[src/rtl/relm_ps2_defs.sv]
// Shared definitions for the PS/2 receive path.
//   - frame FSM states
//   - pop_q field positions (retry sits at WD and is placed by the top level)
//   - frame constants and the odd-parity check
package relm_ps2_defs;

  typedef enum logic [1:0] {
    ST_IDLE,
    ST_DATA,
    ST_PARITY,
    ST_STOP
  } ps2_state_t;

  localparam int unsigned OVF     = 8;
  localparam int unsigned ERR_LSB = 16;
  localparam int unsigned ERR_W   = 8;
  localparam int unsigned NDATA   = 8;

  // Odd parity: data bits plus the parity bit must hold an odd number of ones.
  function automatic logic odd_parity_ok(input logic [NDATA:0] bits);
    return ^bits;
  endfunction

endpackage

[src/rtl/relm_ps2_frame.sv]
// PS/2 device-to-host frame receiver.
// Synchronises and glitch-filters the raw PS/2 clock and data pins, deserialises
// 11-bit frames on falling clock edges and checks start, parity and stop bits.
// Ports:
//   clk, rst          system clock, synchronous active-high reset
//   ps2_clk_in        raw PS/2 clock pin (asynchronous)
//   ps2_dat_in        raw PS/2 data pin (asynchronous)
//   byte_valid        one-cycle strobe: data_byte holds a good scancode
//   data_byte         received scancode, valid with byte_valid
//   err_pulse         one-cycle strobe: frame rejected or abandoned on timeout
module relm_ps2_frame
  import relm_ps2_defs::*;
#(
  parameter int unsigned WFILT   = 8,
  parameter int unsigned TIMEOUT = 50000,
  parameter int unsigned WTO     = 16
) (
  input  logic       clk,
  input  logic       rst,
  input  logic       ps2_clk_in,
  input  logic       ps2_dat_in,
  output logic       byte_valid,
  output logic [7:0] data_byte,
  output logic       err_pulse
);

  logic [1:0]       clk_sync;
  logic [1:0]       dat_sync;
  logic [WFILT-1:0] clk_filt;
  logic [WFILT-1:0] dat_filt;
  logic             clk_lvl;
  logic             fall;
  logic             dat_smp;

  ps2_state_t       state, state_nx;
  logic [2:0]       bit_cnt, bit_cnt_nx;
  logic [7:0]       shreg, shreg_nx;
  logic             par, par_nx;
  logic [WTO-1:0]   to_cnt, to_cnt_nx;

  always_ff @(posedge clk) begin
    if (rst) begin
      clk_sync <= '1;
      dat_sync <= '1;
      clk_filt <= '1;
      dat_filt <= '1;
      clk_lvl  <= 1'b1;
    end else begin
      clk_sync <= {clk_sync[0], ps2_clk_in};
      dat_sync <= {dat_sync[0], ps2_dat_in};
      clk_filt <= {clk_filt[WFILT-2:0], clk_sync[1]};
      dat_filt <= {dat_filt[WFILT-2:0], dat_sync[1]};
      if (clk_filt == '0)
        clk_lvl <= 1'b0;
      else if (clk_filt == '1)
        clk_lvl <= 1'b1;
    end
  end

  // The level drops in the cycle after the filter fills with zeros, so the
  // fall event is that cycle itself. The oldest data-filter bit carries the
  // same delay as the oldest clock-filter bit.
  assign fall    = clk_lvl && (clk_filt == '0);
  assign dat_smp = dat_filt[WFILT-1];

  always_ff @(posedge clk) begin
    if (rst) begin
      state   <= ST_IDLE;
      bit_cnt <= '0;
      shreg   <= '0;
      par     <= 1'b0;
      to_cnt  <= '0;
    end else begin
      state   <= state_nx;
      bit_cnt <= bit_cnt_nx;
      shreg   <= shreg_nx;
      par     <= par_nx;
      to_cnt  <= to_cnt_nx;
    end
  end

  always_comb begin
    state_nx   = state;
    bit_cnt_nx = bit_cnt;
    shreg_nx   = shreg;
    par_nx     = par;
    to_cnt_nx  = '0;
    byte_valid = 1'b0;
    err_pulse  = 1'b0;

    if (state != ST_IDLE)
      to_cnt_nx = fall ? '0 : to_cnt + 1'b1;

    unique case (state)
      ST_IDLE: begin
        if (fall && !dat_smp) begin
          state_nx   = ST_DATA;
          bit_cnt_nx = '0;
        end
      end
      ST_DATA: begin
        if (fall) begin
          shreg_nx   = {dat_smp, shreg[7:1]};
          bit_cnt_nx = bit_cnt + 3'd1;
          if (bit_cnt == 3'(NDATA - 1))
            state_nx = ST_PARITY;
        end
      end
      ST_PARITY: begin
        if (fall) begin
          par_nx   = dat_smp;
          state_nx = ST_STOP;
        end
      end
      ST_STOP: begin
        if (fall) begin
          state_nx = ST_IDLE;
          if (dat_smp && odd_parity_ok({shreg, par}))
            byte_valid = 1'b1;
          else
            err_pulse = 1'b1;
        end
      end
      default: state_nx = ST_IDLE;
    endcase

    if (state != ST_IDLE && !fall && to_cnt == WTO'(TIMEOUT)) begin
      state_nx   = ST_IDLE;
      to_cnt_nx  = '0;
      byte_valid = 1'b0;
      err_pulse  = 1'b1;
    end
  end

  assign data_byte = shreg;

endmodule

[src/rtl/relm_ps2_rx.sv]
// PS/2 keyboard receiver with scancode FIFO on a ReLM pop port.
// Ports:
//   clk, rst      system clock, synchronous active-high reset
//   ps2_clk_in    raw PS/2 clock pin
//   ps2_dat_in    raw PS/2 data pin
//   pop_d         bit WD = pop strobe; lower bits ignored
//   pop_q         bit WD = retry (FIFO empty), [7:0] head scancode,
//                 [8] overflow flag, [23:16] error count, other bits 0
module relm_ps2_rx
  import relm_ps2_defs::*;
#(
  parameter int unsigned WD      = 32,
  parameter int unsigned WAF     = 4,
  parameter int unsigned WFILT   = 8,
  parameter int unsigned TIMEOUT = 50000,
  parameter int unsigned WTO     = 16
) (
  input  logic        clk,
  input  logic        rst,
  input  logic        ps2_clk_in,
  input  logic        ps2_dat_in,
  input  logic [WD:0] pop_d,
  output logic [WD:0] pop_q
);

  localparam int unsigned DEPTH = 1 << WAF;

  logic             byte_valid;
  logic [7:0]       data_byte;
  logic             err_pulse;

  logic [7:0]       mem [DEPTH];
  logic [WAF-1:0]   wr_ptr, rd_ptr;
  logic [WAF:0]     count;
  logic             ovf;
  logic [ERR_W-1:0] err_cnt;
  logic             empty, full, push, pop, wr_en;
  logic [WD-1:0]    word;
  logic             unused_pop_bits;

  relm_ps2_frame #(
    .WFILT   (WFILT),
    .TIMEOUT (TIMEOUT),
    .WTO     (WTO)
  ) u_frame (
    .clk        (clk),
    .rst        (rst),
    .ps2_clk_in (ps2_clk_in),
    .ps2_dat_in (ps2_dat_in),
    .byte_valid (byte_valid),
    .data_byte  (data_byte),
    .err_pulse  (err_pulse)
  );

  assign unused_pop_bits = ^pop_d[WD-1:0];

  assign empty = (count == '0);
  assign full  = (count == (WAF+1)'(DEPTH));
  assign push  = byte_valid;
  assign pop   = pop_d[WD] && !empty;
  // When full, a simultaneous pop frees the head slot that wr_ptr points at.
  assign wr_en = push && (!full || pop);

  always_ff @(posedge clk) begin
    if (wr_en)
      mem[wr_ptr] <= data_byte;
  end

  always_ff @(posedge clk) begin
    if (rst) begin
      wr_ptr  <= '0;
      rd_ptr  <= '0;
      count   <= '0;
      ovf     <= 1'b0;
      err_cnt <= '0;
    end else begin
      if (wr_en)
        wr_ptr <= wr_ptr + 1'b1;
      if (pop)
        rd_ptr <= rd_ptr + 1'b1;
      if (wr_en && !pop)
        count <= count + 1'b1;
      else if (pop && !wr_en)
        count <= count - 1'b1;

      if (push && !wr_en)
        ovf <= 1'b1;
      else if (pop)
        ovf <= 1'b0;

      if (err_pulse && err_cnt != '1)
        err_cnt <= err_cnt + 1'b1;
    end
  end

  always_comb begin
    word = '0;
    if (!empty)
      word[7:0] = mem[rd_ptr];
    word[OVF] = ovf;
    word[ERR_LSB +: ERR_W] = err_cnt;
  end

  assign pop_q = {empty, word};

endmodule

[config.mk]
export PLATFORM = asap7
export DESIGN_NAME = relm_ps2_rx
export DESIGN_NICKNAME = d
export VERILOG_FILES = /design/src/rtl/relm_ps2_defs.sv /design/src/rtl/relm_ps2_frame.sv /design/src/rtl/relm_ps2_rx.sv
export SDC_FILE = /design/constraint.sdc
export NUM_CORES = 1
export LEC_CHECK = 0
export ABC_AREA = 1
export BUFFER_PORTS_ARGS = -buffer_cell BUFx2_ASAP7_75t_R
export CORE_UTILIZATION = 41
export CORNER = BC
export DETAILED_ROUTE_END_ITERATION = 7
export HOLD_SLACK_MARGIN = 10.0
export PLACE_DENSITY = 0.71
export RECOVER_POWER = 50
export SLEW_MARGIN = 40
export SYNTH_ARGS = -nofsm -noshare
export SYNTH_HDL_FRONTEND = slang
export SYNTH_SLANG_ARGS = --single-unit
[constraint.sdc]
# times in ps, capacitances in fF
create_clock -name clk -period 722 [get_ports clk]
set_input_delay 108.3 -clock clk [delete_from_list [all_inputs] [get_ports clk]]
set_output_delay 108.3 -clock clk [all_outputs]
set_load 2 [all_outputs]
==> summary.md, run 1 <==
| Metric | Value |
|---|---|
| Die W | `about 22 um` |
| GPL Wtd Cong | `0.534` |
| Die Area | `484 um2` |
| M2 Routed Length | `between 1 and 1.5 mm` |
| Critical Path Start Type | `register` |
| # IOs | `70` |
| Switching Fraction | `a little over a quarter` |
| Multi-input logic area | `85.7 um2` |
| Core area | `393 um2` |
| Syn Inst Count | `~1300` |
| Gr usage total | `under 10%` |
| Pleak | `104 nW` |
| Worst-Skew Late Latency | `about 70 ps` |
| Most frequent cells in the layout | `205 x DFFHQNx1, 193 x AO21x1, 184 x NAND2x1, 177 x INVx1, 143 x OAI21x1` |
| DRC violations left | `0` |
| M3 routed wirelength | `around 1.4 mm` |
| Part of the cycle the worst path needs | `70.1%` |
| Net switching power | `between 0.2 and 0.3 mW` |
| Largest net degree at the start of global routing | `slightly below 70` |
| Peak Freq | `between 1500 and 2000 MHz` |
| Syn. warnings | `1` |
| Worst Path Required | `between 600 and 700 ps` |
| Worst-path fanout max | `61` |
| Drt initial violations | `224` |
| Worst-path clk slew | `approximately 13 ps` |
| Syn Area/Cell | `~0.13 um2` |
| Initial Utilization | `41.7%` |
| Clock Path Buffers | `3` |
| Worst setup margin | `about 220 ps` |
| Synth unique cells | `38` |
| Final ANT Viol Nets | `0` |
| Dpl hpwl | `1.74 mm` |
| Clk_skew | `between 4 and 5 ps` |
| Status | `finished clean` |
| First-pass GRT wire length | `about 4.7 mm` |
| CTS buffer count | `24` |
| Vias | `about 10000` |
| Sequential share of power | `43.9%` |
| Placement Rows | `73` |
| Via count of the first global-routing pass | `9748` |
| Pins Over Slew Limit | `0` |
| Logic gate share of total power | `between 10% and 20%` |
| Worst hold-check path type | `register to register` |
| Max-cap violations | `0` |
| Synthesis-to-finish area growth | `2.19%` |
| Vias per inst | `~7.3` |
| IO buf count | `22` |
| # diodes | `0` |
| WL final | `slightly below 3 mm` |
| RSZ-0062 raised after global routing | `false` |
| Sequential cell area | `approximately 60 um2` |
| Worst setup EP type | `output pin` |
| Power Internal | `about 0.74 mW` |
| Setup Buffers After CTS | `0` |
| Final Hold Viols | `0` |
| Final Setup Violations | `0` |
| Worst slack, placed | `between 300 and 400 ps` |
| Gr ovfl total | `0` |
| Die Ht | `between 20 and 25 um` |
| Cell Pwr Density | `6080 nW/um2` |
| Sequential area share after synthesis | `36.5%` |
| CTS root buf | `BUFx4` |
| Max VDD drop | `approximately 2200 uV` |
| Hold-fix buffers at CTS | `0` |
| Fill count | `around 1900` |
| Post-CTS Resized | `0` |
| 1st-pass router iterations | `4` |
| WP data arrival | `slightly below 400 ps` |
| WL per Instance | `2.05 um` |
| Synthesized flop and latch total | `between 200 and 250` |
| Tmin final | `roughly 510 ps` |
| CTS sink count | `205` |
| M4 wire length | `278 um` |
| Setup_tns | `0 ps` |
| Share of layout cells above drive strength 1 | `between 10% and 20%` |
| Clock power share | `36.5%` |
| Mapped Area | `between 150 and 200 um2` |
| Final #Nets | `approximately 1300` |
| Most common cell after layout, fill and taps aside | `DFFHQNx1` |
| Path type of the worst setup path | `register to output pin` |
| H-tree depth | `1` |
| Worst slew pin tran | `294 ps` |
| Relative slew slack | `a little over 8%` |
| CTS tree | `done` |
-- power groups by stage --
| stage | registers, mW | clock network (mW) | logic (mW) |
|---|---|---|---|
| after floorplan | 0.460 | 0 | 0.176 |
| after global placement | 0.461 | 0 | 0.193 |
| after detailed placement | 0.461 | 0 | 0.194 |
| after CTS | 0.447 | 0.375 | 0.194 |
| after global routing | 0.447 | 0.389 | 0.209 |
| final | 0.447 | 0.372 | 0.199 |
-- Yosys cell counts --
cell type    n  share of area [%]
OR3x1        2               0.11
BUFx3       18               0.96
INVx3        1              0.044
DFFHQNx1   205                 36
FAx1         2               0.25
NOR3x1       1              0.098
NAND3x1    102                 10
AO21x1     193                 10
OA21x2      27                1.7
OR2x2        2               0.11
AOI211x1     1               0.11
XOR2x2       8               0.78
AOI221x1     1               0.12
BUFx2       83                3.7
AO32x1       4               0.28
INVx4        1              0.053
AO22x1       1              0.080
INVx1      180                4.8
AND5x1       1              0.071
XNOR2x2      2               0.20
TIELOx1      1              0.027
AND4x1      10               0.62
BUFx4f       1              0.071
NOR2x1      37                2.0
NAND3x2      5               0.89
AND2x2      16               0.85
NAND2x1    184                9.8
NOR2x2       1              0.089
AND3x1      24                1.3
XOR2x1       4               0.43
OA211x2      4               0.28
AOI21x1     21                1.5
OAI21x1    143                 10
OR4x1        4               0.25
BUFx6f      13                1.2
NOR3x2       1               0.18
NAND2x2      1              0.089
OR5x1        2               0.14
-- layout make-up --
cell class | instances | area share [%]
Clock buffer | 42 | 3.74
Clock inverter | 1 | 0.0435
Inverter | 182 | 4.80
Multi-Input combinational cell | 804 | 51.1
Sequential cell | 205 | 35.7
Tap cell | 146 | 2.54
Tie cell | 15 | 0.392
Timing Repair Buffer | 33 | 1.66
-- logic make-up after synthesis --
kind of cell / after synthesis / share of synthesized area [%]
compound gates: 395 / 24.5
xor+xnor: 14 / 1.41
fa+ha+maj: 2 / 0.249
buf+inv: 297 / 10.8
flops: 205 / 36.5
other cells: 1 / 0.0267
simple gates: 393 / 26.5
-- critical path: stages, from the launching register on --
cell      delay (ps)
DFFHQNx1          36
BUFx3             52
INVx3             54
BUFx16f           40
AO21x1            20
AO21x1            16
AO21x1            16
AO21x1            18
AOI21x1           12
BUFx2             19
-- registers in the layout (all words and copies together) (netlist names), named ones only --
name               flops
mem                  128
u_frame.to_cnt        16
err_cnt                8
u_frame.clk_filt       8
u_frame.dat_filt       8
u_frame.data_byte      8
count                  5
rd_ptr                 4
wr_ptr                 4
u_frame.bit_cnt        3
u_frame.clk_sync       2
u_frame.dat_sync       2
u_frame.state          2
ovf                    1
u_frame.clk_lvl        1
u_frame.par            1
-- metrics by stage --
step / cells / hold slack [ps] / total power, mW / area (um2) / utilization (%)
3_3_place_gp: 1384 / 30.7 / 0.654 / 162 / 41.2
3_5_place_dp: 1384 / 30.6 / 0.655 / 162 / 41.2
6_report: 1428 / 29.8 / 1.02 / 168 / 42.7
4_1_cts: 1427 / 29.9 / 1.02 / 168 / 42.8
2_1_floorplan: 1321 / 30.4 / 0.637 / 165 / -
5_1_grt: 1428 / 30.0 / 1.04 / 168 / 42.7
-- worst paths after layout --
| kind | slack (ps) | from | depth (start not counted) | to |
|---|---|---|---|---|
| worst max-delay path | 216 | register | 9 | pop_q[7] |
| worst min-delay path | 30 | u_frame.dat_filt[4]$_SDFF_PP1_ | 1 | u_frame.dat_filt[5]$_SDFF_PP1_ |
| worst max register to register | 285 | u_frame.data_byte[3]$_SDFFE_PP0P_ | 10 | mem[1][5]$_DFFE_PP_ |
| worst min register to register | 30 | u_frame.dat_filt[4]$_SDFF_PP1_ | 1 | u_frame.dat_filt[5]$_SDFF_PP1_ |
-- metal layers --
layer  vias up  part of all wire [%]  track usage (%)
M7           -                     0                0
M3         486                    48             14.8
M6           0                     0                0
M2        5799                    40             18.2
M1        4113                     -                -
M5           0                   2.2             1.26
M4          57                   9.5             1.48
Power figures use the tool's default switching activity.
==> run 2, diff against run 1 <==
==> constraint.sdc (replaced) <==
# times in ps, capacitances in fF
create_clock -name clk -period 510 [get_ports clk]
set_input_delay 76.5 -clock clk [delete_from_list [all_inputs] [get_ports clk]]
set_output_delay 76.5 -clock clk [all_outputs]
set_load 2 [all_outputs]
==> summary.md, run 2 (same netlist as run 1, synthesis figures left out) <==
| Metric | Value |
|---|---|
| CTS tree | `done` |
| Vias per inst | `7.23` |
| CP bufs+invs | `1` |
| Worst-Skew Late Latency | `between 70 and 80 ps` |
| Post-CTS Resized | `0` |
| Worst Path Required | `570 ps` |
| Relative slew slack | `~6.5%` |
| WL final | `2.94 mm` |
| Placement Rows | `73` |
| IO buf count | `22` |
| Path type of the worst setup path | `register to register` |
| Peak Freq | `2280 MHz` |
| Max-cap violations | `0` |
| DRC violations left | `0` |
| M4 GRT Util | `1.41%` |
| R2R cell count | `10` |
| # IOs | `70` |
| # diodes | `0` |
| Clock Path Buffers | `3` |
| Die Area | `484 um2` |
| Total power | `~1.4 mW` |
| Worst slew pin tran | `299 ps` |
| Max VDD drop | `between 2000 and 3000 uV` |
| Placed Instances | `around 1400` |
| Part of the cycle the worst path needs | `roughly 86%` |
| Crit-path cells | `XOR2x1 -> XOR2x1 -> XOR2x2 -> NOR2x2 -> NOR3x1 -> NAND2x2 -> INVx1 -> NAND3x1 -> OAI21x1 -> NAND2x1` |
| Core Util, Final | `a little over two fifths` |
| Share of layout cells above drive strength 1 | `~11%` |
| R2r setup slk | `72 ps` |
| Largest regs | `mem: 128 flops, u_frame.to_cnt: 16 flops` |
| Layout Cells excl Fill | `1432` |
| Core area | `393 um2` |
| Worst-path fanout max | `32` |
| Setup Buffers After CTS | `0` |
| Most common cell after layout, fill and taps aside | `DFFHQNx1` |
| Critical Path Start Type | `register` |
| Synthesis-to-finish area growth | `2.17%` |
| Final ANT Viol Nets | `0` |
| M3 Use GR | `between 10% and 20%` |
| Hold-fix buffers at CTS | `0` |
| R2R Path Start | `u_frame.data_byte[4]$_SDFFE_PP0P_` |
| Hold EP | `u_frame.dat_sync[0]$_SDFF_PP1_` |
| Gr ovfl total | `0` |
| CP dominant cell by count | `XOR2x1` |
| Worst setup EP type | `register` |
| Max incr delay on CP | `approximately 120 ps` |
| Largest net degree at the start of global routing | `69` |
| Routing usage on M2 | `17.8%` |
| Worst hold-check path type | `input port to register` |
| CTS buffer count | `25` |
| Final Setup Violations | `0` |
| CP delay by family, top | `simple AND/OR/NAND/NOR gates` |
| First-pass GRT wire length | `roughly 4.7 mm` |
| Die W | `between 20 and 25 um` |
| Setup_tns | `0 ps` |
| Initial Utilization | `a little over two fifths` |
| Clk_skew | `approximately 4.3 ps` |
| Status | `finished clean` |
| Largest register FFs | `between 100 and 150` |
| H-tree depth | `1` |
| Gr usage total | `roughly 7.3%` |
| Pins Over Slew Limit | `0` |
| Fill count | `slightly below 2000` |
| Hold Path Depth | `2` |
| Worst-path clk slew | `12 ps` |
| Busiest layer in global routing | `M2` |
| Reg with most FFs | `mem` |
| CTS root buf | `BUFx4` |
| CTS sink count | `205` |
| Crit-path slowest cell | `NAND3x1` |
| Die Ht | `approximately 22 um` |
| Cell Pwr Density | `approximately 8500 nW/um2` |
| Drt initial violations | `around 190` |
| R2R Path End | `mem[2][5]$_DFFE_PP_` |
| Via count of the first global-routing pass | `9736` |
| Source of the worst hold timing path | `ps2_dat_in` |
| Dpl hpwl | `between 1.5 and 2 mm` |
| Pleak | `between 100 and 150 nW` |
| Tmin final | `about 440 ps` |
| RSZ-0062 raised after global routing | `false` |
| WP data arrival | `roughly 500 ps` |
| 1st-pass router iterations | `4` |
| Final #Nets | `around 1300` |
| WL per Instance | `roughly 2.1 um` |
| GPL Wtd Cong | `0.540` |
| Most frequent cells in the layout | `205 x DFFHQNx1, 193 x AO21x1, 184 x NAND2x1, 181 x INVx1, 143 x OAI21x1` |
| Vias | `10300` |
| Final Hold Viols | `0` |
==> run 2: changes by cell type in the layout (fill, tap and decap cells not counted), sizes merged <==
cell  previous run  this run
BUF             75        79
==> run 2: worst register-to-register path, delay by kind of cell (launching register included) <==
kind	cells	stage delay, ps
flip-flops	1	61
AND/OR/NAND/NOR	5	200
AO/OA/AOI/OAI	1	50
XOR/XNOR	3	87
buffers and inverters	1	30
==> run 2: layout make-up <==
type | count | area, um2 | share of cell area, %
clock buffer | 43 | 6.18 | 3.69
clock inverter | 1 | 0.102 | 0.0609
inverter | 182 | 7.99 | 4.77
multi-input combinational | 804 | 85.7 | 51.1
sequential | 205 | 59.8 | 35.7
tap | 146 | 4.26 | 2.54
tie | 15 | 0.656 | 0.392
timing repair buffer | 36 | 2.87 | 1.71
==> run 2: through the flow <==
step	instance area (um2)	setup slack [ps]	hold slack (ps)
after global routing	167	54.5	13.0
after floorplan	165	198	30.4
final	167	71.9	18.7
after CTS	168	99.1	14.7
after detailed placement	162	147	30.6
after global placement	162	151	30.6
==> run 2: worst max-delay path by stage <==
stage,end,slack (ps),from,cells past startpoint
after detailed placement,mem[12][4]$_DFFE_PP_,147,u_frame.data_byte[4]$_SDFFE_PP0P_,8
final,mem[2][5]$_DFFE_PP_,72,u_frame.data_byte[4]$_SDFFE_PP0P_,10
after global placement,mem[13][2]$_DFFE_PP_,151,u_frame.data_byte[4]$_SDFFE_PP0P_,8
after CTS,pop_q[7],99,register,8
after floorplan,count[3]$_SDFFE_PP0P_,198,count[1]$_SDFFE_PP0P_,14
after global routing,mem[2][5]$_DFFE_PP_,55,u_frame.data_byte[4]$_SDFFE_PP0P_,10
==> run 2: power breakdown <==
group	switching (mW)	internal [mW]
clock network	0.222	0.296
logic	0.157	0.113
registers	0.0106	0.624
==> run 2: layer usage <==
| layer | vias up | routed length [um] |
|---|---|---|
| M1 | 4118 | - |
| M2 | 5672 | 1160 |
| M3 | 505 | 1440 |
| M4 | 53 | 285 |
| M5 | 0 | 53 |
| M6 | 0 | 0 |
| M7 | - | 0 |
==> run 3, diff against run 2 <==
--- a/config.mk
+++ b/config.mk
@@ -7,12 +7,16 @@
 export LEC_CHECK = 0
 export ABC_AREA = 1
 export BUFFER_PORTS_ARGS = -buffer_cell BUFx2_ASAP7_75t_R
+export CELL_PAD_IN_SITES_DETAIL_PLACEMENT = 1
+export CELL_PAD_IN_SITES_GLOBAL_PLACEMENT = 2
+export CORE_ASPECT_RATIO = 0.5
 export CORE_UTILIZATION = 41
 export CORNER = BC
 export DETAILED_ROUTE_END_ITERATION = 7
 export HOLD_SLACK_MARGIN = 10.0
-export PLACE_DENSITY = 0.71
+export PLACE_DENSITY = 0.94
 export RECOVER_POWER = 50
+export SETUP_SLACK_MARGIN = 10.0
 export SLEW_MARGIN = 40
 export SYNTH_ARGS = -nofsm -noshare
 export SYNTH_HDL_FRONTEND = slang
==> summary.md, run 3 (same netlist as run 1, synthesis figures left out) <==
| Metric | Value |
|---|---|
| Status | `finished clean` |
| Peak Freq | `approximately 2500 MHz` |
| Cell Pwr Density | `8340 nW/um2` |
| Final Setup Violations | `0` |
| # IOs | `70` |
| Worst hold-check path type | `input port to register` |
| Fill count | `between 2000 and 2500` |
| Setup_tns | `0 ps` |
| Relative slew slack | `42.0%` |
| Vias | `about 11000` |
| Max VDD drop | `around 3400 uV` |
| Crit-path cells | `XOR2x1 -> XOR2x1 -> XOR2x2 -> NOR2x2 -> NOR3x1 -> NAND2x2 -> INVx1 -> NAND3x2 -> OAI21x1 -> NAND2x1` |
| 1st-pass router iterations | `4` |
| CTS buffer count | `12` |
| Path type of the worst setup path | `register to register` |
| R2R Path End | `mem[2][3]$_DFFE_PP_` |
| Share of layout cells above drive strength 1 | `9.87%` |
| Reg with most FFs | `mem` |
| Final ANT Viol Nets | `0` |
| Critical path depth | `10` |
| Synthesis-to-finish area growth | `1.57%` |
| Worst setup EP type | `register` |
| CP delay by family, top | `simple AND/OR/NAND/NOR gates` |
| DRC violations left | `0` |
| H-tree depth | `1` |
| Placement Rows | `52` |
| R2R Path Start | `u_frame.data_byte[3]$_SDFFE_PP0P_` |
| Die Ht | `roughly 16 um` |
| Largest regs | `mem: 128 flops, u_frame.to_cnt: 16 flops` |
| Dpl hpwl | `roughly 2.1 mm` |
| Vias per inst | `between 7 and 8` |
| Clock Path Buffers | `3` |
| Pleak | `between 100 and 150 nW` |
| WP data arrival | `approximately 450 ps` |
| Largest net degree at the start of global routing | `69` |
| Part of the cycle the worst path needs | `between 70% and 80%` |
| WL final | `approximately 3.3 mm` |
| Via count of the first global-routing pass | `~10000` |
| R2r setup slk | `~110 ps` |
| Clk_skew | `6.27 ps` |
| Die W | `30.3 um` |
| Crit-path slowest cell | `NAND3x2` |
| CP bufs+invs | `1` |
| Post-CTS Resized | `0` |
| Total power | `approximately 1.4 mW` |
| Gr usage total | `roughly 8.2%` |
| Setup Buffers After CTS | `0` |
| Drt initial violations | `177` |
| R2R cell count | `10` |
| Die Area | `between 400 and 500 um2` |
| Max-cap violations | `0` |
| IO buf count | `22` |
| Critical Path Start Type | `register` |
| Most frequent cells in the layout | `205 x DFFHQNx1, 193 x AO21x1, 184 x NAND2x1, 181 x INVx1, 143 x OAI21x1` |
| # diodes | `0` |
| Hold-fix buffers at CTS | `0` |
| CTS sink count | `roughly 200` |
| Setup crit start | `u_frame.data_byte[3]$_SDFFE_PP0P_` |
| GPL Wtd Cong | `about 0.56` |
| RSZ-0062 raised after global routing | `false` |
| Crit path to | `mem[2][3]$_DFFE_PP_` |
| Largest register FFs | `128` |
| Worst-Skew Late Latency | `between 60 and 70 ps` |
| Worst-path clk slew | `approximately 14 ps` |
| Core area | `around 400 um2` |
| CP dominant cell by count | `XOR2x1` |
| Worst Path Required | `between 500 and 600 ps` |
| CTS root buf | `BUFx8` |
| Max incr delay on CP | `73 ps` |
| Initial Utilization | `slightly above 40%` |
| Final Hold Viols | `0` |
| First-pass GRT wire length | `5.27 mm` |
| CTS tree | `done` |
| Most common cell after layout, fill and taps aside | `DFFHQNx1` |
| Tmin final | `399 ps` |
| Final #Nets | `1299` |
| Hold slack | `28.2 ps` |
| Worst slew pin tran | `approximately 190 ps` |
| WL per Instance | `between 2 and 2.5 um` |
| Gr ovfl total | `0` |
| Pins Over Slew Limit | `0` |
| Worst-path fanout max | `32` |
## run 3: through the flow
| stage | setup slack (ps) | utilization [%] | instances | area, um2 |
|---|---|---|---|---|
| CTS | 131 | 42.1 | 1395 | 167 |
| global route | 95.3 | 42.0 | 1397 | 167 |
| global placement | 156 | 40.7 | 1373 | 162 |
| detailed placement | 154 | 40.8 | 1375 | 162 |
| finish | 111 | 42.0 | 1397 | 167 |
| floorplan | 198 | - | 1321 | 165 |
## run 3: worst min-delay path by stage
| stage | start | cells past startpoint | slack [ps] | end |
|---|---|---|---|---|
| CTS | ps2_clk_in | 2 | 26 | u_frame.clk_sync[0]$_SDFF_PP1_ |
| floorplan | u_frame.clk_sync[1]$_SDFF_PP1_ | 1 | 30 | u_frame.clk_filt[0]$_SDFF_PP1_ |
| global route | ps2_dat_in | 2 | 25 | u_frame.dat_sync[0]$_SDFF_PP1_ |
| finish | ps2_dat_in | 2 | 28 | u_frame.dat_sync[0]$_SDFF_PP1_ |
| global placement | u_frame.clk_sync[0]$_SDFF_PP1_ | 1 | 31 | u_frame.clk_sync[1]$_SDFF_PP1_ |
| detailed placement | u_frame.dat_sync[0]$_SDFF_PP1_ | 1 | 31 | u_frame.dat_sync[1]$_SDFF_PP1_ |
## run 3: power by group
part | internal (mW) | total [mW] | switching [mW]
Combinational | 0.116 | 0.279 | 0.163
Sequential | 0.622 | 0.632 | 0.00956
Clock | 0.261 | 0.478 | 0.217
Total | 0.999 | 1.39 | 0.389
## run 3: routing by layer
metal  routed length (um)  global-route usage, %
M7                      0                      0
M4                    171                  0.967
M6                      0                      0
M5                     54                  0.902
M3                   1780                   18.9
M2                   1310                   18.2
## run 3: worst register-to-register path, delay by kind of cell (launching register included)
kind | cells | stage delay [ps]
xor gates and xnor gates | 3 | 84
buffers and inverters | 1 | 41
and+or+nand+nor | 5 | 154
DFF | 1 | 61
AOI/OAI and AO/OA | 1 | 45
## run 3: final cells by class
class                      instances  area, um2  share of cell area (%)
timing repair buffer              40       3.32                    2.00
multi-input combinational        804       86.1                    51.7
inverter                         182       7.99                    4.80
tap                              131       3.82                    2.29
clock buffer                      17       4.67                    2.80
sequential                       205       59.8                    35.9
tie                               15      0.656                   0.394
clock inverter                     3      0.219                   0.131
